Note: the PDK is modified. The flow below ran on IHP SG13G2 with a modified .lib file, in which the cells' delays, pin capacitances and power were randomly rescaled. The results are therefore not those of the original IHP SG13G2. The other PDK files (.lef, .gds, wire RC) are unchanged.

**src/rtl/udc_pkg.sv**
```systemverilog
// Shared types for the UDC configuration sequencer: FSM states, response
// status codes and counter register addresses.
package udc_pkg;

  typedef enum logic [3:0] {
    IDLE,
    WR_SETUP,
    WR_STROBE,
    WR_HOLD,
    RD_SETUP,
    RD_SAMPLE,
    START,
    ARM,
    RUN,
    RESP
  } state_e;

  typedef enum logic [1:0] {
    ST_OK     = 2'b00,
    ST_RANGE  = 2'b01,
    ST_VERIFY = 2'b10,
    ST_TMO    = 2'b11
  } status_e;

  // Register index doubles as the bus address {a1,a0}
  localparam logic [1:0] ADDR_PLR = 2'b00;
  localparam logic [1:0] ADDR_ULR = 2'b01;
  localparam logic [1:0] ADDR_LLR = 2'b10;
  localparam logic [1:0] ADDR_CCR = 2'b11;

endpackage

```
**src/rtl/udc_bus_cycle.sv**
```systemverilog
// Bus strobe generator: decodes the sequencer phase into the 3-clock write
// and 2-clock read strobe pattern, and compares read-back data.
module udc_bus_cycle
  import udc_pkg::*;
(
  input  state_e     state,
  input  logic [1:0] addr,
  input  logic [7:0] wr_data,
  input  logic [7:0] rd_data,
  output logic       ncs,
  output logic       nrd,
  output logic       nwr,
  output logic       oe,
  output logic [1:0] bus_addr,
  output logic [7:0] bus_data,
  output logic       rd_match
);

  // Outputs depend only on the registered state, so an asynchronous reset of
  // the state releases the bus immediately.
  always_comb begin
    ncs      = 1'b1;
    nrd      = 1'b1;
    nwr      = 1'b1;
    oe       = 1'b0;
    bus_data = '0;
    unique case (state)
      WR_SETUP: begin
        ncs      = 1'b0;
        oe       = 1'b1;
        bus_data = wr_data;
      end
      WR_STROBE: begin
        ncs      = 1'b0;
        nwr      = 1'b0;
        oe       = 1'b1;
        bus_data = wr_data;
      end
      WR_HOLD: begin
        oe       = 1'b1;
        bus_data = wr_data;
      end
      RD_SETUP: begin
        ncs = 1'b0;
        nrd = 1'b0;
      end
      default: ;
    endcase
  end

  assign bus_addr = addr;
  assign rd_match = (rd_data == wr_data);

endmodule

```
**src/rtl/udc_cfg_sequencer.sv**
```systemverilog
// Configuration sequencer for an up/down counter: writes PLR/ULR/LLR/CCR,
// optionally verifies them, starts the counter and reports the outcome.
module udc_cfg_sequencer
  import udc_pkg::*;
#(
  parameter int unsigned            TMO_W   = 16,
  parameter logic [TMO_W-1:0]       TMO_MAX = 16'hFFFF
) (
  input  logic       clock_i,
  input  logic       reset_ni,
  input  logic       cmd_valid_i,
  output logic       cmd_ready_o,
  input  logic [7:0] cmd_plr_i,
  input  logic [7:0] cmd_ulr_i,
  input  logic [7:0] cmd_llr_i,
  input  logic [7:0] cmd_ccr_i,
  input  logic       cmd_verify_i,
  input  logic       abort_i,
  output logic       rsp_valid_o,
  input  logic       rsp_ready_i,
  output logic [1:0] rsp_status_o,
  output logic [7:0] rsp_count_o,
  output logic       busy_o,
  output logic [7:0] udc_d_o,
  output logic       udc_d_oe_o,
  input  logic [7:0] udc_d_i,
  output logic       udc_ncs_o,
  output logic       udc_nrd_o,
  output logic       udc_nwr_o,
  output logic       udc_a0_o,
  output logic       udc_a1_o,
  output logic       udc_start_o,
  input  logic [7:0] udc_c_i,
  input  logic       udc_err_i,
  input  logic       udc_ec_i
);

  state_e           state, state_next;
  logic [1:0]       idx, idx_next;
  logic [3:0][7:0]  cfg;
  logic             verify_q;
  logic [TMO_W-1:0] tmo, tmo_inc;
  logic             ready_en;
  status_e          status_next;
  logic             rd_match;
  logic [1:0]       bus_addr;
  logic             cmd_take;

  udc_bus_cycle u_bus (
    .state    (state),
    .addr     (idx),
    .wr_data  (cfg[idx]),
    .rd_data  (udc_d_i),
    .ncs      (udc_ncs_o),
    .nrd      (udc_nrd_o),
    .nwr      (udc_nwr_o),
    .oe       (udc_d_oe_o),
    .bus_addr (bus_addr),
    .bus_data (udc_d_o),
    .rd_match (rd_match)
  );

  assign udc_a1_o    = bus_addr[1];
  assign udc_a0_o    = bus_addr[0];
  assign cmd_ready_o = (state == IDLE) && ready_en;
  assign cmd_take    = cmd_ready_o && cmd_valid_i;
  assign busy_o      = (state != IDLE);
  assign rsp_valid_o = (state == RESP);
  assign udc_start_o = (state == START);
  assign tmo_inc     = (tmo == '1) ? tmo : tmo + 1'b1;

  always_comb begin
    state_next  = state;
    idx_next    = idx;
    status_next = ST_OK;
    unique case (state)
      IDLE:      if (cmd_take) begin
                   state_next = WR_SETUP;
                   idx_next   = '0;
                 end
      WR_SETUP:  state_next = WR_STROBE;
      WR_STROBE: state_next = WR_HOLD;
      WR_HOLD: begin
        if (idx == ADDR_CCR) begin
          idx_next   = '0;
          state_next = verify_q ? RD_SETUP : START;
        end else begin
          idx_next   = idx + 1'b1;
          state_next = WR_SETUP;
        end
      end
      RD_SETUP:  state_next = RD_SAMPLE;
      RD_SAMPLE: begin
        if (!rd_match) begin
          state_next  = RESP;
          status_next = ST_VERIFY;
        end else if (idx == ADDR_CCR) begin
          state_next = START;
        end else begin
          idx_next   = idx + 1'b1;
          state_next = RD_SETUP;
        end
      end
      START:     state_next = ARM;
      ARM: begin
        if (udc_err_i) begin
          state_next  = RESP;
          status_next = ST_RANGE;
        end else begin
          state_next = RUN;
        end
      end
      RUN: begin
        // End-of-count takes priority over a coincident timeout
        if (udc_ec_i) begin
          state_next  = RESP;
          status_next = ST_OK;
        end else if (tmo_inc == TMO_MAX) begin
          state_next  = RESP;
          status_next = ST_TMO;
        end
      end
      RESP:      if (rsp_ready_i) state_next = IDLE;
      default:   state_next = IDLE;
    endcase
    if (abort_i && state != IDLE && state != RESP) begin
      state_next = IDLE;
    end
  end

  always_ff @(posedge clock_i or negedge reset_ni) begin
    if (!reset_ni) begin
      state <= IDLE;
    end else begin
      state <= state_next;
    end
  end

  always_ff @(posedge clock_i or negedge reset_ni) begin
    if (!reset_ni) begin
      idx          <= '0;
      cfg          <= '0;
      verify_q     <= 1'b0;
      tmo          <= '0;
      ready_en     <= 1'b0;
      rsp_status_o <= '0;
      rsp_count_o  <= '0;
    end else begin
      ready_en <= 1'b1;
      idx      <= idx_next;
      if (cmd_take) begin
        cfg      <= {cmd_ccr_i, cmd_llr_i, cmd_ulr_i, cmd_plr_i};
        verify_q <= cmd_verify_i;
      end
      if (state == ARM) begin
        tmo <= '0;
      end else if (state == RUN) begin
        tmo <= tmo_inc;
      end
      if (state_next == RESP && state != RESP) begin
        rsp_status_o <= status_next;
        rsp_count_o  <= udc_c_i;
      end
    end
  end

endmodule

```
**config.mk**
```make
export PLATFORM = ihp-sg13g2
export DESIGN_NAME = udc_cfg_sequencer
export DESIGN_NICKNAME = d
export VERILOG_FILES = /design/src/rtl/udc_pkg.sv /design/src/rtl/udc_bus_cycle.sv /design/src/rtl/udc_cfg_sequencer.sv
export SDC_FILE = /design/constraint.sdc
export NUM_CORES = 1
export LEC_CHECK = 0
export BUFFER_PORTS_ARGS = -buffer_cell sg13g2_buf_2
export CAP_MARGIN = 20
export CORE_ASPECT_RATIO = 0.7
export CORE_MARGIN = 20
export CORE_UTILIZATION = 55
export CTS_CLUSTER_DIAMETER = 100
export DETAILED_ROUTE_END_ITERATION = 8
export HOLD_SLACK_MARGIN = 0.02
export LIB_FILES = /design/modified/sg13g2_stdcell_typ_1p20V_25C.lib
export PLACE_DENSITY = 0.84
export SLEW_MARGIN = 20
export SYNTH_ARGS = -nofsm -noshare
export SYNTH_HDL_FRONTEND = slang
export SYNTH_HIERARCHICAL = 1
export SYNTH_SLANG_ARGS = --single-unit
export TNS_END_PERCENT = 1
```
**constraint.sdc**
```tcl
create_clock -name clock_i -period 3.59 [get_ports clock_i]
set_clock_uncertainty 0.15 [all_clocks]
set_input_delay 0.8975 -clock clock_i [delete_from_list [all_inputs] [get_ports clock_i]]
set_output_delay 0.8975 -clock clock_i [all_outputs]
set_load 0.05 [all_outputs]
```
**ihp-sg13g2_excerpts/config.mk**
```make
# From ihp-sg13g2/config.mk (excerpt)
# A value set with ?= is a default, which the design's own settings replace.
export DONT_USE_CELLS += \
sg13g2_lgcp_1 \
sg13g2_sighold \
sg13g2_slgcp_1 \
sg13g2_dfrbp_2
export IO_PLACER_V ?= Metal2
export IO_PLACER_H ?= Metal3
export MIN_ROUTING_LAYER    ?= Metal2
export MAX_ROUTING_LAYER    ?= Metal5
```
**ihp-sg13g2_excerpts/tech.lef**
```lef
# From ihp-sg13g2/lef/sg13g2_tech.lef (excerpt)
LAYER Metal1
  TYPE ROUTING ;
  DIRECTION HORIZONTAL ;
  PITCH 0.42 ;
  WIDTH 0.16 ;
END Metal1
LAYER Metal2
  TYPE ROUTING ;
  DIRECTION VERTICAL ;
  PITCH 0.48 ;
  WIDTH 0.20 ;
END Metal2
LAYER Metal3
  TYPE ROUTING ;
  DIRECTION HORIZONTAL ;
  PITCH 0.42 ;
  WIDTH 0.20 ;
END Metal3
LAYER Metal4
  TYPE ROUTING ;
  DIRECTION VERTICAL ;
  PITCH 0.48 ;
  WIDTH 0.20 ;
END Metal4
LAYER Metal5
  TYPE ROUTING ;
  DIRECTION HORIZONTAL ;
  PITCH 0.42 ;
  WIDTH 0.20 ;
END Metal5
# From ihp-sg13g2/lef/sg13g2_stdcell.lef (excerpt)
SITE CoreSite
  CLASS CORE ;
  SIZE 0.48 BY 3.78 ;
END CoreSite
```
**ihp-sg13g2_excerpts/setRC.tcl**
```tcl
# From ihp-sg13g2/setRC.tcl (excerpt)
# Resistance in kohm and capacitance in pF, per um of wire. Final timing uses extracted values instead.
set_layer_rc -layer Metal2 -resistance 2.53519E-03 -capacitance 1.69121E-04
set_layer_rc -layer Metal3 -resistance 1.54329E-03 -capacitance 1.82832E-04
set_layer_rc -layer Metal4 -resistance 6.31424E-04 -capacitance 1.66454E-04
set_layer_rc -layer Metal5 -resistance 6.84051E-04 -capacitance 8.57431E-05
set_wire_rc -signal -resistance 2.07259E-03 -capacitance 1.73072E-04
set_wire_rc -clock -resistance 2.48603E-03 -capacitance 1.44812E-04
```
**ihp-sg13g2_excerpts/modified/cells.lib**
```liberty
/* modified .lib (not the original values) */
/* Excerpt of the modified library that the flow read. It holds, for a selection of cell families,
   the type with the most instances after synthesis (run 1). Some cells of the worst setup path
   after synthesis (run 1) are included. Delay tables are given for some arcs of that path, cut to
   the rows and columns near its slews and loads. Where several tables fit an arc's edges, the
   slowest sets its delay; tables that set no delay on this path are left out. Further tables are
   examples, with their first few index points only. Other cells, attributes and tables are omitted.
   */
/* /design/modified/sg13g2_stdcell_typ_1p20V_25C.lib (modified) */
library (sg13g2_stdcell_typ_1p20V_25C) {
  delay_model : table_lookup;
  capacitive_load_unit (1,pf);
  leakage_power_unit : "1pW";
  time_unit : "1ns";
  voltage_unit : "1V";
  nom_voltage : 1.2;
  power_lut_template (POWER_7x7ds1) {
    variable_1 : input_transition_time;
    variable_2 : total_output_net_capacitance;
  }
  lu_table_template (TIMING_DELAY_7x7ds1) {
    variable_1 : input_net_transition;
    variable_2 : total_output_net_capacitance;
  }
  power_lut_template (passive_POWER_7x1ds1) {
    variable_1 : input_transition_time;
  }
  cell (sg13g2_a21oi_1) {
    area : 9.072;
    cell_leakage_power : 97.3055;
    pin (Y) {
      direction : "output";
      function : "!((A1*A2)+B1)";
      max_capacitance : 0.3;
      timing () {
        related_pin : "A1";
        timing_sense : negative_unate;
        timing_type : combinational;
        cell_fall (TIMING_DELAY_7x7ds1) {
          index_1 ("0.0186, 0.0966");
          index_2 ("0.001, 0.0234, 0.039");
          values ( \
            "0.0584411, 0.19873, 0.293488", \
            "0.101576, 0.260905, 0.356519" \
          );
        }
      }
    }
    pin (A1) {
      direction : "input";
      capacitance : 0.00352629;
    }
    pin (A2) {
      direction : "input";
      capacitance : 0.0035679;
    }
    pin (B1) {
      direction : "input";
      capacitance : 0.0033676;
    }
  }
  cell (sg13g2_and2_1) {
    area : 9.072;
    cell_leakage_power : 192.654;
    pin (X) {
      direction : "output";
      function : "(A*B)";
      max_capacitance : 0.3;
      timing () {
        related_pin : "A";
        timing_sense : positive_unate;
        timing_type : combinational;
        cell_rise (TIMING_DELAY_7x7ds1) {
          index_1 ("0.0186, 0.0966, 0.174");
          index_2 ("0.001, 0.0234");
          values ( \
            "0.0755791, 0.153993", \
            "0.112275, 0.191799", \
            "0.136357, 0.216822" \
          );
        }
      }
    }
    pin (A) {
      direction : "input";
      capacitance : 0.00256799;
    }
    pin (B) {
      direction : "input";
      capacitance : 0.00256148;
    }
  }
  cell (sg13g2_buf_1) {
    area : 7.2576;
    cell_leakage_power : 83.8409;
    pin (X) {
      direction : "output";
      function : "A";
      max_capacitance : 0.3;
    }
    pin (A) {
      direction : "input";
      capacitance : 0.0026708;
    }
  }
  cell (sg13g2_buf_8) {
    area : 23.5872;
    pin (X) {
      direction : "output";
      function : "A";
      max_capacitance : 2.4;
      timing () {
        related_pin : "A";
        timing_sense : positive_unate;
        timing_type : combinational;
        cell_fall (TIMING_DELAY_7x7ds1) {
          index_1 ("0.0186, 0.0966");
          index_2 ("0.001, 0.1872");
          values ( \
            "0.0762794, 0.155587", \
            "0.12124, 0.202011" \
          );
        }
      }
    }
    pin (A) {
      direction : "input";
      capacitance : 0.0101076;
    }
  }
  cell (sg13g2_dfrbpq_1) {
    area : 48.9888;
    cell_leakage_power : 520.726;
    pin (Q) {
      direction : "output";
      function : "IQ";
      max_capacitance : 0.3;
      timing () {
        related_pin : "CLK";
        timing_sense : non_unate;
        timing_type : rising_edge;
        cell_rise (TIMING_DELAY_7x7ds1) {
          index_1 ("0.0186, 0.0966");
          index_2 ("0.001, 0.0234");
          values ( \
            "0.275109, 0.389939", \
            "0.341234, 0.457076" \
          );
        }
      }
    }
    pin (CLK) {
      direction : "input";
      capacitance : 0.00232653;
      internal_power () {
        rise_power (passive_POWER_7x1ds1) {
          index_1 ("0.0186, 0.0966");
          values ( \
            "0.0134771, 0.0130058" \
          );
        }
      }
    }
    pin (D) {
      direction : "input";
      capacitance : 0.00119248;
    }
    pin (RESET_B) {
      direction : "input";
      capacitance : 0.00427279;
    }
    ff (IQ,IQN) {
      clear : "RESET_B'";
      clocked_on : "CLK";
      next_state : "D";
    }
  }
  cell (sg13g2_inv_1) {
    area : 5.4432;
    cell_leakage_power : 47.8824;
    pin (Y) {
      direction : "output";
      function : "!(A)";
      max_capacitance : 0.3;
      timing () {
        related_pin : "A";
        timing_sense : negative_unate;
        timing_type : combinational;
        cell_fall (TIMING_DELAY_7x7ds1) {
          index_1 ("0.0186, 0.0966, 0.174, 0.3294");
          index_2 ("0.001, 0.0234, 0.039");
          values ( \
            "0.0214745, 0.0779201, 0.115137", \
            "0.0428589, 0.127278, 0.167921", \
            "0.0544393, 0.164047, 0.211866", \
            "0.0690855, 0.219067, 0.280755" \
          );
        }
      }
    }
    pin (A) {
      direction : "input";
      capacitance : 0.0030395;
    }
  }
  cell (sg13g2_mux2_1) {
    area : 18.144;
    cell_leakage_power : 258.656;
    pin (X) {
      direction : "output";
      function : "(!S*A0)+(S*A1)";
      max_capacitance : 0.3;
      internal_power () {
        related_pin : "S";
        rise_power (POWER_7x7ds1) {
          index_1 ("0.0186, 0.0966");
          index_2 ("0.001, 0.0234");
          values ( \
            "0.0141598, 0.0147535", \
            "0.0140173, 0.0145809" \
          );
        }
      }
    }
    pin (A0) {
      direction : "input";
      capacitance : 0.00230786;
    }
    pin (A1) {
      direction : "input";
      capacitance : 0.00239423;
    }
    pin (S) {
      direction : "input";
      capacitance : 0.00419176;
    }
  }
  cell (sg13g2_mux4_1) {
    area : 38.1024;
    pin (X) {
      direction : "output";
      function : "(A0*(!S0*!S1))+(A1*(S0*!S1))+(A2*(!S0*S1))+(A3*(S0*S1))";
      max_capacitance : 0.3;
      timing () {
        related_pin : "S0";
        timing_sense : negative_unate;
        timing_type : combinational;
        when : "(A2 * !A3 * S1)";
        cell_fall (TIMING_DELAY_7x7ds1) {
          index_1 ("0.3294, 0.6408");
          index_2 ("0.001, 0.0234");
          values ( \
            "0.344344, 0.437752", \
            "0.408748, 0.502467" \
          );
        }
      }
    }
    pin (A0) {
      direction : "input";
      capacitance : 0.00230939;
    }
    pin (A1) {
      direction : "input";
      capacitance : 0.00229058;
    }
    pin (A2) {
      direction : "input";
      capacitance : 0.00230827;
    }
    pin (A3) {
      direction : "input";
      capacitance : 0.00235953;
    }
    pin (S0) {
      direction : "input";
      capacitance : 0.00684649;
    }
    pin (S1) {
      direction : "input";
      capacitance : 0.00416498;
    }
  }
  cell (sg13g2_nand2_1) {
    area : 7.2576;
    cell_leakage_power : 68.2463;
    pin (Y) {
      direction : "output";
      function : "!(A*B)";
      max_capacitance : 0.3;
    }
    pin (A) {
      direction : "input";
      capacitance : 0.00288593;
    }
    pin (B) {
      direction : "input";
      capacitance : 0.00297812;
    }
  }
  cell (sg13g2_nand2b_1) {
    area : 9.072;
    pin (Y) {
      direction : "output";
      function : "!(!A_N*B)";
      max_capacitance : 0.3;
      timing () {
        related_pin : "B";
        timing_sense : negative_unate;
        timing_type : combinational;
        cell_rise (TIMING_DELAY_7x7ds1) {
          index_1 ("0.0186, 0.0966");
          index_2 ("0.001, 0.0234");
          values ( \
            "0.0499593, 0.172831", \
            "0.0999679, 0.255611" \
          );
        }
      }
    }
    pin (A_N) {
      direction : "input";
      capacitance : 0.00224218;
    }
    pin (B) {
      direction : "input";
      capacitance : 0.00302537;
    }
  }
  cell (sg13g2_nor2_1) {
    area : 7.2576;
    cell_leakage_power : 63.0219;
    pin (Y) {
      direction : "output";
      function : "!(A+B)";
      max_capacitance : 0.3;
      internal_power () {
        related_pin : "B";
        rise_power (POWER_7x7ds1) {
          index_1 ("0.0186, 0.0966");
          index_2 ("0.001, 0.0234");
          values ( \
            "0.00214703, 0.00254861", \
            "0.00206685, 0.00230515" \
          );
        }
      }
    }
    pin (A) {
      direction : "input";
      capacitance : 0.00273661;
    }
    pin (B) {
      direction : "input";
      capacitance : 0.00262715;
    }
  }
  cell (sg13g2_nor4_2) {
    area : 21.7728;
    pin (Y) {
      direction : "output";
      function : "!(A+B+C+D)";
      max_capacitance : 0.6;
      timing () {
        related_pin : "C";
        timing_sense : negative_unate;
        timing_type : combinational;
        cell_fall (TIMING_DELAY_7x7ds1) {
          index_1 ("0.174, 0.3294, 0.6408");
          index_2 ("0.001, 0.0468, 0.078");
          values ( \
            "0.0725338, 0.163737, 0.206705", \
            "0.0937531, 0.218597, 0.27262", \
            "0.120818, 0.298236, 0.372583" \
          );
        }
      }
    }
    pin (A) {
      direction : "input";
      capacitance : 0.00518299;
    }
    pin (B) {
      direction : "input";
      capacitance : 0.00514544;
    }
    pin (C) {
      direction : "input";
      capacitance : 0.00510485;
    }
    pin (D) {
      direction : "input";
      capacitance : 0.00498057;
    }
  }
  cell (sg13g2_o21ai_1) {
    area : 9.072;
    cell_leakage_power : 157.034;
    pin (Y) {
      direction : "output";
      function : "!((A1+A2)*B1)";
      max_capacitance : 0.3;
      timing () {
        related_pin : "A1";
        timing_sense : negative_unate;
        timing_type : combinational;
        cell_rise (TIMING_DELAY_7x7ds1) {
          index_1 ("0.0186, 0.0966, 0.174");
          index_2 ("0.001, 0.0234");
          values ( \
            "0.102267, 0.342149", \
            "0.145883, 0.391729", \
            "0.174243, 0.43416" \
          );
        }
      }
    }
    pin (A1) {
      direction : "input";
      capacitance : 0.00407958;
    }
    pin (A2) {
      direction : "input";
      capacitance : 0.00404213;
    }
    pin (B1) {
      direction : "input";
      capacitance : 0.00388365;
    }
  }
  cell (sg13g2_or2_1) {
    area : 9.072;
    cell_leakage_power : 165.449;
    pin (X) {
      direction : "output";
      function : "(A+B)";
      max_capacitance : 0.3;
      timing () {
        related_pin : "A";
        timing_sense : positive_unate;
        timing_type : combinational;
        cell_rise (TIMING_DELAY_7x7ds1) {
          index_1 ("0.0186, 0.0966");
          index_2 ("0.001, 0.0234, 0.039");
          values ( \
            "0.057494, 0.124788, 0.169089", \
            "0.095401, 0.163229, 0.207584" \
          );
        }
      }
    }
    pin (A) {
      direction : "input";
      capacitance : 0.00241938;
    }
    pin (B) {
      direction : "input";
      capacitance : 0.00225118;
    }
  }
  cell (sg13g2_tiehi) {
    area : 7.2576;
    cell_leakage_power : 46.4529;
    pin (L_HI) {
      direction : "output";
      function : "1";
    }
  }
  cell (sg13g2_xnor2_1) {
    area : 14.5152;
    cell_leakage_power : 280.464;
    pin (Y) {
      direction : "output";
      function : "!(A^B)";
      max_capacitance : 0.3;
      timing () {
        related_pin : "A";
        timing_sense : non_unate;
        timing_type : combinational;
        cell_rise (TIMING_DELAY_7x7ds1) {
          index_1 ("0.0186, 0.0966");
          index_2 ("0.001, 0.0234");
          values ( \
            "0.0962811, 0.329955", \
            "0.14503, 0.386892" \
          );
        }
      }
    }
    pin (A) {
      direction : "input";
      capacitance : 0.00579044;
    }
    pin (B) {
      direction : "input";
      capacitance : 0.00524096;
    }
  }
}
```
# results with the modified .lib
== Cells and area after synthesis (run 1), for the excerpt's cell types ==
{| class="wikitable"
|+ Cells by type
! cell type !! count !! total area (sq um)
|-
| dfrbpq_1 || 66 || 3233.3
|-
| mux2_1 || 43 || 780.2
|-
| nor2_1 || 22 || 159.7
|-
| o21ai_1 || 16 || 145.2
|-
| nand2_1 || 16 || 116.1
|-
| and2_1 || 15 || 136.1
|-
| a21oi_1 || 14 || 127.0
|-
| inv_1 || 14 || 76.2
|-
| buf_1 || 12 || 87.1
|-
| mux4_1 || 8 || 304.8
|-
| xnor2_1 || 8 || 116.1
|-
| nand2b_1 || 4 || 36.3
|-
| buf_8 || 3 || 70.8
|-
| or2_1 || 2 || 18.1
|-
| nor4_2 || 1 || 21.8
|-
| tiehi || 1 || 7.3
|-
| types not in the excerpt (18) || 73 || 856.2
|-
| total || 318 || 6292.1
|}

== Worst setup path after synthesis (run 1), arc by arc ==
OpenSTA, ideal clock, no wires.

* Path kind: flip-flop to flip-flop
* Clock arrival at the launching flip-flop: 0.0000 ns

{| class="wikitable"
|+ Arc by arc
! cell type !! arc !! edge in and out !! input transition (ns) !! fanout !! load capacitance (pF) !! arc delay (ns) !! arrival at the output (ns)
|-
| dfrbpq_1 || CLK to Q || rise to rise || 0.0000 || 4 || 0.0114 || 0.3128 || 0.3128
|-
| buf_1 || A to X || rise to rise || 0.1008 || 10 || 0.0724 || 0.3472 || 0.6599
|-
| mux4_1 || S0 to X || rise to fall || 0.3646 || 2 || 0.0083 || 0.3822 || 1.0421
|-
| xnor2_1 || A to Y || fall to rise || 0.0710 || 1 || 0.0031 || 0.1517 || 1.1938
|-
| nand4_1 || D to Y || rise to fall || 0.1075 || 1 || 0.0028 || 0.2399 || 1.4337
|-
| nor2_1 || A to Y || fall to rise || 0.1556 || 3 || 0.0091 || 0.1297 || 1.5634
|-
| inv_1 || A to Y || rise to fall || 0.1128 || 3 || 0.0107 || 0.0841 || 1.6474
|-
| nand2b_1 || B to Y || fall to rise || 0.0603 || 1 || 0.0035 || 0.0923 || 1.7398
|-
| a21oi_1 || A1 to Y || rise to fall || 0.0708 || 5 || 0.0168 || 0.1951 || 1.9348
|-
| nor4_1 || D to Y || fall to rise || 0.1762 || 2 || 0.0078 || 0.1999 || 2.1348
|-
| nor4_2 || C to Y || rise to fall || 0.2066 || 1 || 0.0099 || 0.0962 || 2.2309
|-
| buf_8 || A to X || fall to fall || 0.0635 || 10 || 0.0415 || 0.1196 || 2.3505
|-
| mux2_1 || S to X || fall to fall || 0.0391 || 1 || 0.0012 || 0.1355 || 2.4860
|}

* Arrival time: 2.4860 ns
* Required time: 3.2153 ns
* Slack: 0.7292 ns

# results with the modified .lib
==> run_results.csv, run 1 <==
group,metric,value,unit
critical_path,cp-startpoint,"idx[0]$_DFFE_PN0P_",
critical_path,worstSetupEndpointType,"flop",
floorplanning,dieHeight,129,um
cts,cts.htree.levels,4,
finish,area.sequential,3230,um2
floorplanning,io_pins,84,
floorplanning,start_util,59.3,%
finish,multi_input_area,2790,um2
critical_path,worst-path-max-fanout,8,
critical_path,cp-endpoint,"rsp_count_o[6]$_DFFE_PN0P_",
route,vias,2877,
pwr,p_int,2.53,mW
outcome,violations,"fanout limit",
placed_design,placement.io_buffers,83,
yosys,netlist-cell-type-count,34,
yosys,synth_xor_area_share,2.54,%
timing,max_freq,302,MHz
min_path,holdCritPathClass,"reg2reg",
timing,tightest_slew,0.349,ns
pwr,seqPwrFrac,50.5,%
route,totalWireLength,13600,um
cts,post-cts-setup-buffer-count,0,
route,dr.pass1.iters,4,
route,drtIter0Drc,166,
yosys,synth_ff_type,"dfrbpq_1",
pwr,p_sw_share,22.7,%
cts,cts-hold-fix-buffers,0,
pwr,leakagePower,208,nW
cts,cts_tree,"built",
timing,rsz0062_at_grt,"no",
yosys,syn_inst,318,
yosys,synth_comb_area_leader,"simple AND/OR/NAND/NOR gates",
grt,grtUsageTotal,8.74,%
yosys,synth_top_area_share,51.4,%
yosys,synth_largest_area_cell,"dfrbpq_1",
floorplanning,taps,0,
yosys,ys_seq_area_share,51.4,%
finish,insertedDiodeCount,0,
placed_design,post-dp-hpwl,10400,um
finish,postLayoutCellArea,7580,um2
pwr,total_power,3.27,mW
pwr,power_frac_comb,29.1,%
critical_path,cp.required,3.67,ns
pwr,pwr-share-clk,20.4,%
floorplanning,core-area,10600,um2
finish,final_cell_mix,"buf_2 (83), dfrbpq_1 (66), mux2_1 (43)",
route,postRouteAntennaNets,0,
finish,drive_above_1_share,24.4,%
grt,grt_pass1_vias,3055,
route,wire_per_inst,30.7,um
grt,antenna_found_initial,0,
placed_design,placedInstanceArea,7080,um2
timing,fin_crit_sh,92.3,%
yosys,synth-seq-cells,66,
yosys,synth-simple-area-share,18.0,%
route,drc,0,
yosys,avgSynthCellArea,19.8,um2
finish,fin_nets,486,
timing,setup_tns,0,ns
yosys,yosys_warnings,4,
floorplanning,die_area,21700,um2
yosys,synthMuxAreaShare,17.2,%
yosys,synthTopCellsByArea,"dfrbpq_1 (51%), mux2_1 (12%), mux4_1 (4.8%), nor2_1 (2.5%), and4_1 (2.3%)",
timing,slew_headroom,86.1,%
critical_path,ff2ff_setup_slack,0.28,ns
grt,grt.overflow.total,0,
critical_path,arrival,3.39,ns
grt,grt_max_degree,17,
timing,drv_slew,0,
run,drv_cap,0,
timing,hold_viol,0,
floorplanning,placementRows,22,
finish,mostFrequentLayoutCell,"buf_2",
pwr,p_sw,0.745,mW
cts,cts_resized,0,
min_path,hold-path-cell-count,1,
pwr,power_density,432,nW/um2
cts,clock_sinks,66,
cts,insertion_delay,0.44,ns
timing,fanout_violations,1,
timing,min_period,3.31,ns
yosys,netlist_area,6290,um2
critical_path,r2r_start,"idx[0]$_DFFE_PN0P_",
cts,cts_made_buffers,17,
critical_path,rr_worst_depth,12,
finish,syn_to_final_growth,20.5,%
timing,setup_viol,0,
critical_path,start_kind,"flop",
cts,cts_root_buf,"buf_4",
outcome,status,"finished with violations",
critical_path,r2r-end,"rsp_count_o[6]$_DFFE_PN0P_",
yosys,synthesis.nets,374,
route,via_per_inst,6.51,
yosys,synth_compound_area_share,6.51,%
timing,fin_hold_ws,0.363,ns
finish,fillers,473,
grt,grt_pass1_wl,20900,um
pwr,ir_drop,0.00510,V
floorplanning,fp.dieW,168,um
placed_design,gp_congestion,0.559,
critical_path,crit_type,"reg2reg",
cts,clk_pin_slew,0.04,ns
cts,cts_buffer_depth,2,
==> flip-flops by register name, indices dropped and copies added, names as in the netlist <==
signal	cells
cfg	32
idx	2
state	4
ready_en	1
rsp_count_o	8
verify_q	1
rsp_status_o	2
tmo	16
==> area by class of cell <==
| type | instances | area share (%) |
|---|---|---|
| tie | 1 | 0.0957 |
| inverter | 14 | 1.01 |
| sequential | 66 | 42.7 |
| multi-input combinational | 219 | 36.8 |
| timing repair buffer | 111 | 12.9 |
| clock buffer | 31 | 6.51 |
==> cell usage after synthesis (all sizes together), types with 4 or more instances <==
master / n
mux2: 43
a221oi: 4
nand2: 16
xnor2: 8
nand3: 7
dfrbpq: 66
and3: 5
nor3: 12
nor2: 22
o21ai: 16
and4: 10
a21oi: 15
nand2b: 6
nand4: 11
buf: 18
and2: 15
inv: 14
mux4: 8
a22oi: 6
==> how the worst min path moves through the flow <==
stage                     endpoint                start  slack (ns)
4_1_cts        cfg[16]$_DFFE_PN0P_  cfg[16]$_DFFE_PN0P_        0.36
3_5_place_dp    cfg[2]$_DFFE_PN0P_   cfg[2]$_DFFE_PN0P_        0.34
3_3_place_gp    cfg[2]$_DFFE_PN0P_   cfg[2]$_DFFE_PN0P_        0.34
5_1_grt        cfg[25]$_DFFE_PN0P_  cfg[25]$_DFFE_PN0P_        0.38
6_report       cfg[29]$_DFFE_PN0P_  cfg[29]$_DFFE_PN0P_        0.36
2_1_floorplan  cfg[10]$_DFFE_PN0P_  cfg[10]$_DFFE_PN0P_        0.32
==> worst max-delay path: stages, from the launching register on <==
cell,delay (ns)
dfrbpq_1,0.46
buf_4,0.29
mux4_1,0.34
xnor2_1,0.20
nand4_1,0.30
nor2_1,0.16
inv_1,0.11
nand2b_1,0.14
a21oi_2,0.18
nor4_1,0.21
nor4_2,0.12
buf_1,0.22
mux2_1,0.21
==> cells by family (layout without fill, tap and decap cells) <==
family          count (synthesis)  after routing
flops                          66             66
xor+xnor                       11             11
mux                            51             51
buf+inv                        32            156
simple gates                  116            116
compound gates                 41             41
other cells                     1              1
==> routing by layer <==
metal / vias up / track usage [%] / wire [um] / share of wire (%)
Metal1: 1445 / - / - / -
Metal4: 0 / 0.0659 / 539 / 4.0
Metal3: 94 / 13.8 / 6090 / 45
Metal2: 1338 / 22.4 / 6950 / 51
Metal5: - / 0 / 0 / 0
==> metrics by stage <==
step | utilization [%] | setup WS [ns] | std cells
detailed placement | 66.6 | 0.217 | 411
floorplan | - | 0.729 | 318
global route | 71.4 | 0.0207 | 442
CTS | 71.3 | 0.185 | 442
global placement | 66.6 | 0.401 | 411
finish | 71.4 | 0.278 | 442
==> power groups by stage <==
stage          Clock [mW]  Combinational, mW  Sequential (mW)
4_1_cts             0.675              0.949             1.66
3_3_place_gp            0              0.917             1.66
3_5_place_dp            0              0.942             1.66
2_1_floorplan           0              0.739             1.62
6_report            0.668              0.951             1.65
5_1_grt             0.708               1.00             1.67
Power figures use the tool's default switching activity.
==> run 2: changes to the inputs <==
REMOVE_ABC_BUFFERS = 1   (was not set)
# results with the modified .lib
==> run 2 against run 1 <==
Non-clock buffer count is 3 higher. Routed wire length down 7.7%. Combinational power fell by 1%. Global-route usage fell by 0.73 points. Sequential share of layout area stayed put. Final cell count rose by 0.68%. The run still ends with fanout limit unresolved.
==> run_results.csv, run 2 (synthesis gave the netlist of run 1 again) <==
group,metric,value,unit
placed_design,placement.io_buffers,83,
route,postRouteAntennaNets,0,
timing,max_freq,305,MHz
cts,insertion_delay,0.45,ns
route,wire_per_inst,28.2,um
finish,drive_above_1_share,24.0,%
critical_path,start_kind,"flop",
placed_design,post-dp-hpwl,9670,um
finish,regMostFlops,"cfg",
run,drv_cap,0,
floorplanning,io_pins,84,
floorplanning,fp.dieW,168,um
floorplanning,dieHeight,129,um
min_path,worstHoldStart,"cfg[21]$_DFFE_PN0P_",
finish,largest_reg_flops,32,
timing,fin_crit_sh,91.4,%
route,dr.pass1.iters,4,
cts,clock_sinks,66,
finish,mostFrequentLayoutCell,"buf_2",
grt,grt_max_degree,17,
critical_path,rr_worst_depth,12,
cts,cts.htree.levels,4,
min_path,hold-path-cell-count,1,
route,totalWireLength,12500,um
critical_path,cp.required,3.68,ns
cts,cts_root_buf,"buf_4",
route,via_per_inst,6.33,
timing,drv_slew,0,
timing,min_period,3.28,ns
grt,grtUsageTotal,8.01,%
grt,grt_pass1_wl,19200,um
critical_path,crit_type,"reg2reg",
finish,final_cell_mix,"buf_2 (84), dfrbpq_1 (66), buf_1 (44)",
critical_path,worstSetupEndpointType,"flop",
finish,syn_to_final_growth,20.5,%
pwr,power_density,429,nW/um2
grt,antenna_found_initial,0,
placed_design,placedInstanceArea,7080,um2
floorplanning,die_area,21700,um2
floorplanning,core-area,10600,um2
timing,rsz0062_at_grt,"no",
finish,top_regs,"cfg (32), tmo (16), rsp_count_o (8)",
min_path,min_to,"cfg[21]$_DFFE_PN0P_",
route,drtIter0Drc,162,
pwr,leakagePower,210,nW
timing,tightest_slew,0.483,ns
critical_path,worst-path-max-fanout,8,
floorplanning,taps,0,
outcome,violations,"fanout limit",
outcome,status,"finished with violations",
critical_path,r2r-end,"rsp_count_o[6]$_DFFE_PN0P_",
timing,setup_tns,0,ns
timing,fanout_violations,1,
critical_path,r2r_start,"idx[0]$_DFFE_PN0P_",
grt,grt.overflow.total,0,
min_path,holdCritPathClass,"reg2reg",
placed_design,gp_congestion,0.559,
route,vias,2819,
cts,cts_tree,"built",
cts,clk_pin_slew,0.04,ns
critical_path,arrival,3.37,ns
timing,hold_viol,0,
finish,insertedDiodeCount,0,
route,drc,0,
finish,fin_nets,489,
timing,setup_viol,0,
cts,cts_made_buffers,17,
critical_path,ff2ff_setup_slack,0.31,ns
cts,cts_buffer_depth,2,
floorplanning,placementRows,22,
grt,grt_pass1_vias,2912,
timing,slew_headroom,80.7,%
floorplanning,start_util,59.3,%
finish,postLayoutCellArea,7580,um2
pwr,ir_drop,0.00576,V
-- run 2: cell count changes in the layout (fill, tap and decap cells not counted), sizes merged --
| cell | delta |
|---|---|
| buf | +3 |
-- run 2: where the power goes --
part           internal, mW  total [mW]  switching [mW]
registers              1.56        1.64          0.0809
logic                 0.514       0.941           0.427
clock network         0.453       0.673           0.220
total                  2.52        3.25           0.728
-- run 2: what timing repair did --
action | 4_1_cts | 5_1_grt
setup buffers | 0 | 0
hold endpoints to repair | 0 | 0
hold buffers | 0 | 0
resized for setup | 0 | 1
endpoints found under the setup margin | 0 | 2
-- run 2: routing by layer --
layer	part of all wire (%)	wire length [um]	GRT usage (%)
Metal5	0	0	0
Metal4	2.1	268	0
Metal3	45	5620	12.7
Metal2	53	6640	20.5
-- run 2: worst max-delay path by stage --
stage,start,to,slack (ns)
finish,idx[0]$_DFFE_PN0P_,rsp_count_o[6]$_DFFE_PN0P_,0.31
floorplan,idx[0]$_DFFE_PN0P_,rsp_count_o[0]$_DFFE_PN0P_,0.24
detailed placement,idx[0]$_DFFE_PN0P_,rsp_count_o[6]$_DFFE_PN0P_,0.22
global placement,idx[0]$_DFFE_PN0P_,rsp_count_o[4]$_DFFE_PN0P_,0.45
global route,idx[0]$_DFFE_PN0P_,rsp_count_o[6]$_DFFE_PN0P_,0.09
CTS,idx[0]$_DFFE_PN0P_,rsp_count_o[6]$_DFFE_PN0P_,0.21
-- run 2: area by class of cell --
class                           instances  area, um2
Clock buffer                           31        494
Fill cell                             450       3040
Inverter                               14       76.2
Multi-Input combinational cell        219       2790
Sequential cell                        66       3230
Tie cell                                1       7.26
Timing Repair Buffer                  114        980
-- run 2: metrics by stage --
| stage | utilization (%) | setup WS [ns] | total power, mW | hold slack (ns) | std cells |
|---|---|---|---|---|---|
| 6_report | 71.4 | 0.307 | 3.25 | 0.356 | 445 |
| 5_1_grt | 71.4 | 0.0897 | 3.35 | 0.371 | 445 |
| 4_1_cts | 71.3 | 0.207 | 3.26 | 0.360 | 445 |
| 3_5_place_dp | 66.7 | 0.222 | 2.59 | 0.339 | 414 |
| 3_3_place_gp | 66.7 | 0.450 | 2.57 | 0.339 | 414 |
| 2_1_floorplan | - | 0.243 | 2.36 | 0.319 | 300 |
-- run 2: worst max-delay path: stages, from the launching register on --
cell,delay [ns]
dfrbpq_1,0.41
buf_2,0.28
mux4_1,0.36
xnor2_1,0.19
nand4_1,0.32
nor2_1,0.18
inv_1,0.11
nand2b_1,0.14
a21oi_2,0.19
nor4_1,0.21
nor4_2,0.12
buf_1,0.22
mux2_1,0.21
==> run 3: changes to the inputs <==
BUFFER_PORTS_ARGS = not set   (was -buffer_cell sg13g2_buf_2)
CORE_UTILIZATION = 56   (was 55)
DONT_BUFFER_PORTS = 1   (was not set)
PLACE_DENSITY = 0.8   (was 0.84)
clock period = 2.85 ns   (was 3.59 ns; I/O delays follow)
# results with the modified .lib
==> run 3 against run 2 <==
The flow still finishes with violations (fanout limit). Critical path type is now reg2out. Worst setup slack worse by 0.25 ns. Final cell count down 15%. Power up 25%. Via count down 8.3%. Flip-flop and latch count unchanged. Non-clock buffer count down 67. Sequential power up 26%. Sequential share of layout area up 3.4 points. Clock power up 23%. Hold slack worse by 0.064 ns.
==> run_results.csv, run 3 (synthesis gave the netlist of run 1 again) <==
group,metric,value,unit
grt,grt_max_degree,67,
outcome,violations,"fanout limit",
critical_path,crit_chain,"buf_8 > mux4_1 > buf_1 > buf_1 > buf_1 > buf_1 > buf_1 > buf_1 > and2_2",
timing,max_freq,358,MHz
grt,antenna_found_initial,0,
outcome,status,"finished with violations",
route,via_per_inst,6.84,
finish,drive_above_1_share,11.6,%
timing,fanout_violations,1,
cts,cts_root_buf,"buf_4",
grt,grt_pass1_vias,2602,
placed_design,placement.io_buffers,0,
finish,final_cell_mix,"dfrbpq_1 (64), buf_1 (53), mux2_1 (43)",
route,drtIter0Drc,189,
pwr,p_int,3.16,mW
critical_path,worstSetupEndpointType,"primary output",
critical_path,worst-path-max-fanout,7,
finish,largest_reg_flops,32,
critical_path,worst-path-buf-inv,7,
cts,cts_made_buffers,17,
critical_path,crit_type,"reg2out",
route,wire_per_inst,31.9,um
pwr,power_frac_comb,28.5,%
grt,grt.overflow.total,0,
cts,cts_tree,"built",
finish,regMostFlops,"cfg",
timing,drv_slew,0,
route,postRouteAntennaNets,0,
timing,fin_hold_ws,0.293,ns
finish,fin_nets,422,
critical_path,arrival,1.93,ns
grt,grt_use_metal4,0.132,%
finish,top_regs,"cfg (32), tmo (16), rsp_count_o (8)",
critical_path,path_delay_family,"buffers and inverters",
grt,grt_pass1_wl,18200,um
pwr,pwr-share-clk,20.5,%
floorplanning,dieHeight,129,um
critical_path,crit_slowest_cell,"dfrbpq_2",
cts,cts-hold-fix-buffers,0,
grt,grt_most_used_layer,"Metal2",
cts,cts_buffer_depth,2,
critical_path,cpPeakStageDelay,0.35,ns
timing,min_period,2.79,ns
cts,cts.htree.levels,4,
cts,insertion_delay,0.44,ns
timing,rsz0062_at_grt,"yes",
cts,clock_sinks,66,
critical_path,cp_common_cell,"buf_1",
route,drc,0,
pwr,leakagePower,223,nW
run,drv_cap,0,
route,dr.pass1.iters,4,
placed_design,post-dp-hpwl,9030,um
pwr,seqPwrFrac,51.0,%
cts,clk_pin_slew,0.04,ns
finish,mostFrequentLayoutCell,"dfrbpq_1",
timing,setup_viol,0,
grt,gr-usage-metal2,19.6,%
finish,utilization,67.0,%
finish,postLayoutCellArea,7030,um2
floorplanning,io_pins,84,
finish,syn_to_final_growth,11.7,%
grt,grtUsageTotal,7.75,%
pwr,power_density,578,nW/um2
min_path,holdCritPathClass,"in2reg",
floorplanning,start_util,59.9,%
placed_design,gp_congestion,0.550,
floorplanning,core-area,10500,um2
floorplanning,taps,0,
placed_design,placedInstanceArea,6370,um2
pwr,total_power,4.06,mW
timing,setup_tns,0,ns
route,vias,2584,
floorplanning,die_area,21500,um2
pwr,ir_drop,0.0103,V
floorplanning,fp.dieW,167,um
timing,fin_crit_sh,98.0,%
finish,insertedDiodeCount,0,
grt,groute.layer.metal3.usage,12.3,%
critical_path,start_kind,"flop",
pwr,p_sw,0.902,mW
pwr,p_sw_share,22.2,%
timing,slew_headroom,79.3,%
route,totalWireLength,12100,um
timing,hold_viol,0,
floorplanning,placementRows,22,
critical_path,cp.required,1.99,ns
timing,tightest_slew,0.519,ns
-- run 3: cell count changes in the layout (fill, tap and decap cells not counted), moves of 2 or more --
| cell | change |
|---|---|
| buf_1 | +9 |
| buf_2 | -79 |
| buf_8 | +2 |
| dfrbpq_1 | -2 |
| and2_2 | +7 |
| nand2_1 | -2 |
| dfrbpq_2 | +2 |
| nand2_2 | +2 |
| and2_1 | -7 |
-- run 3: area by class of cell --
cell class	instances	area [um2]
clock buffers	31	494
fillers	493	3470
inverters	14	76.2
multi-input cells	219	2830
flip-flops and latches	66	3240
tie cells	1	7.26
repair buffers	47	390
-- run 3: per-layer routing --
layer / vias up / wire, um
Metal5: - / 50
Metal3: 80 / 5300
Metal1: 1317 / -
Metal4: 6 / 502
Metal2: 1181 / 6230
-- run 3: timing repair --
| item | 4_1_cts | 5_1_grt |
|---|---|---|
| cloned | 0 | 0 |
| endpoints found under the setup margin | 12 | 21 |
| setup buffers | 0 | 11 |
| pin swaps | 2 | 7 |
| gates resized for setup | 4 | 20 |
-- run 3: worst register-to-register path, stage delays in order, from the launching register on --
cell	delay (ns)
dfrbpq_1	0.48
xor2_1	0.32
nand4_1	0.28
a221oi_1	0.37
a21oi_1	0.27
nor4_2	0.30
buf_8	0.19
mux2_1	0.19
-- run 3: power groups by stage --
| stage | combinational (mW) | sequential (mW) | clock [mW] |
|---|---|---|---|
| 2_1_floorplan | 0.881 | 2.10 | 0 |
| 3_3_place_gp | 1.03 | 2.08 | 0 |
| 3_5_place_dp | 1.06 | 2.09 | 0 |
| 4_1_cts | 1.07 | 2.07 | 0.847 |
| 5_1_grt | 1.22 | 2.09 | 0.891 |
| 6_report | 1.16 | 2.07 | 0.831 |
-- run 3: through the flow --
stage / setup slack (ns) / instances
6_report: 0.0565 / 378
5_1_grt: -0.111 / 378
4_1_cts: 0.00269 / 367
3_5_place_dp: -0.0797 / 336
3_3_place_gp: -0.0436 / 336
2_1_floorplan: -0.497 / 300
-- run 3: worst paths after layout --
kind / from / end / slack, ns / depth (start not counted)
max: idx[0]$_DFFE_PN0P_ / udc_d_o[6] / 0.06 / 9
min: cmd_verify_i / verify_q$_DFFE_PN0P_ / 0.29 / 1
max reg2reg: tmo[0]$_DFFE_PN0P_ / rsp_count_o[6]$_DFFE_PN0P_ / 0.08 / 7
min reg2reg: cfg[22]$_DFFE_PN0P_ / cfg[22]$_DFFE_PN0P_ / 0.36 / 1
max in group asynchronous: reset_ni / tmo[10]$_DFFE_PN0P_ / 2.19 / 0
min in group asynchronous: reset_ni / cfg[6]$_DFFE_PN0P_ / 0.30 / 0
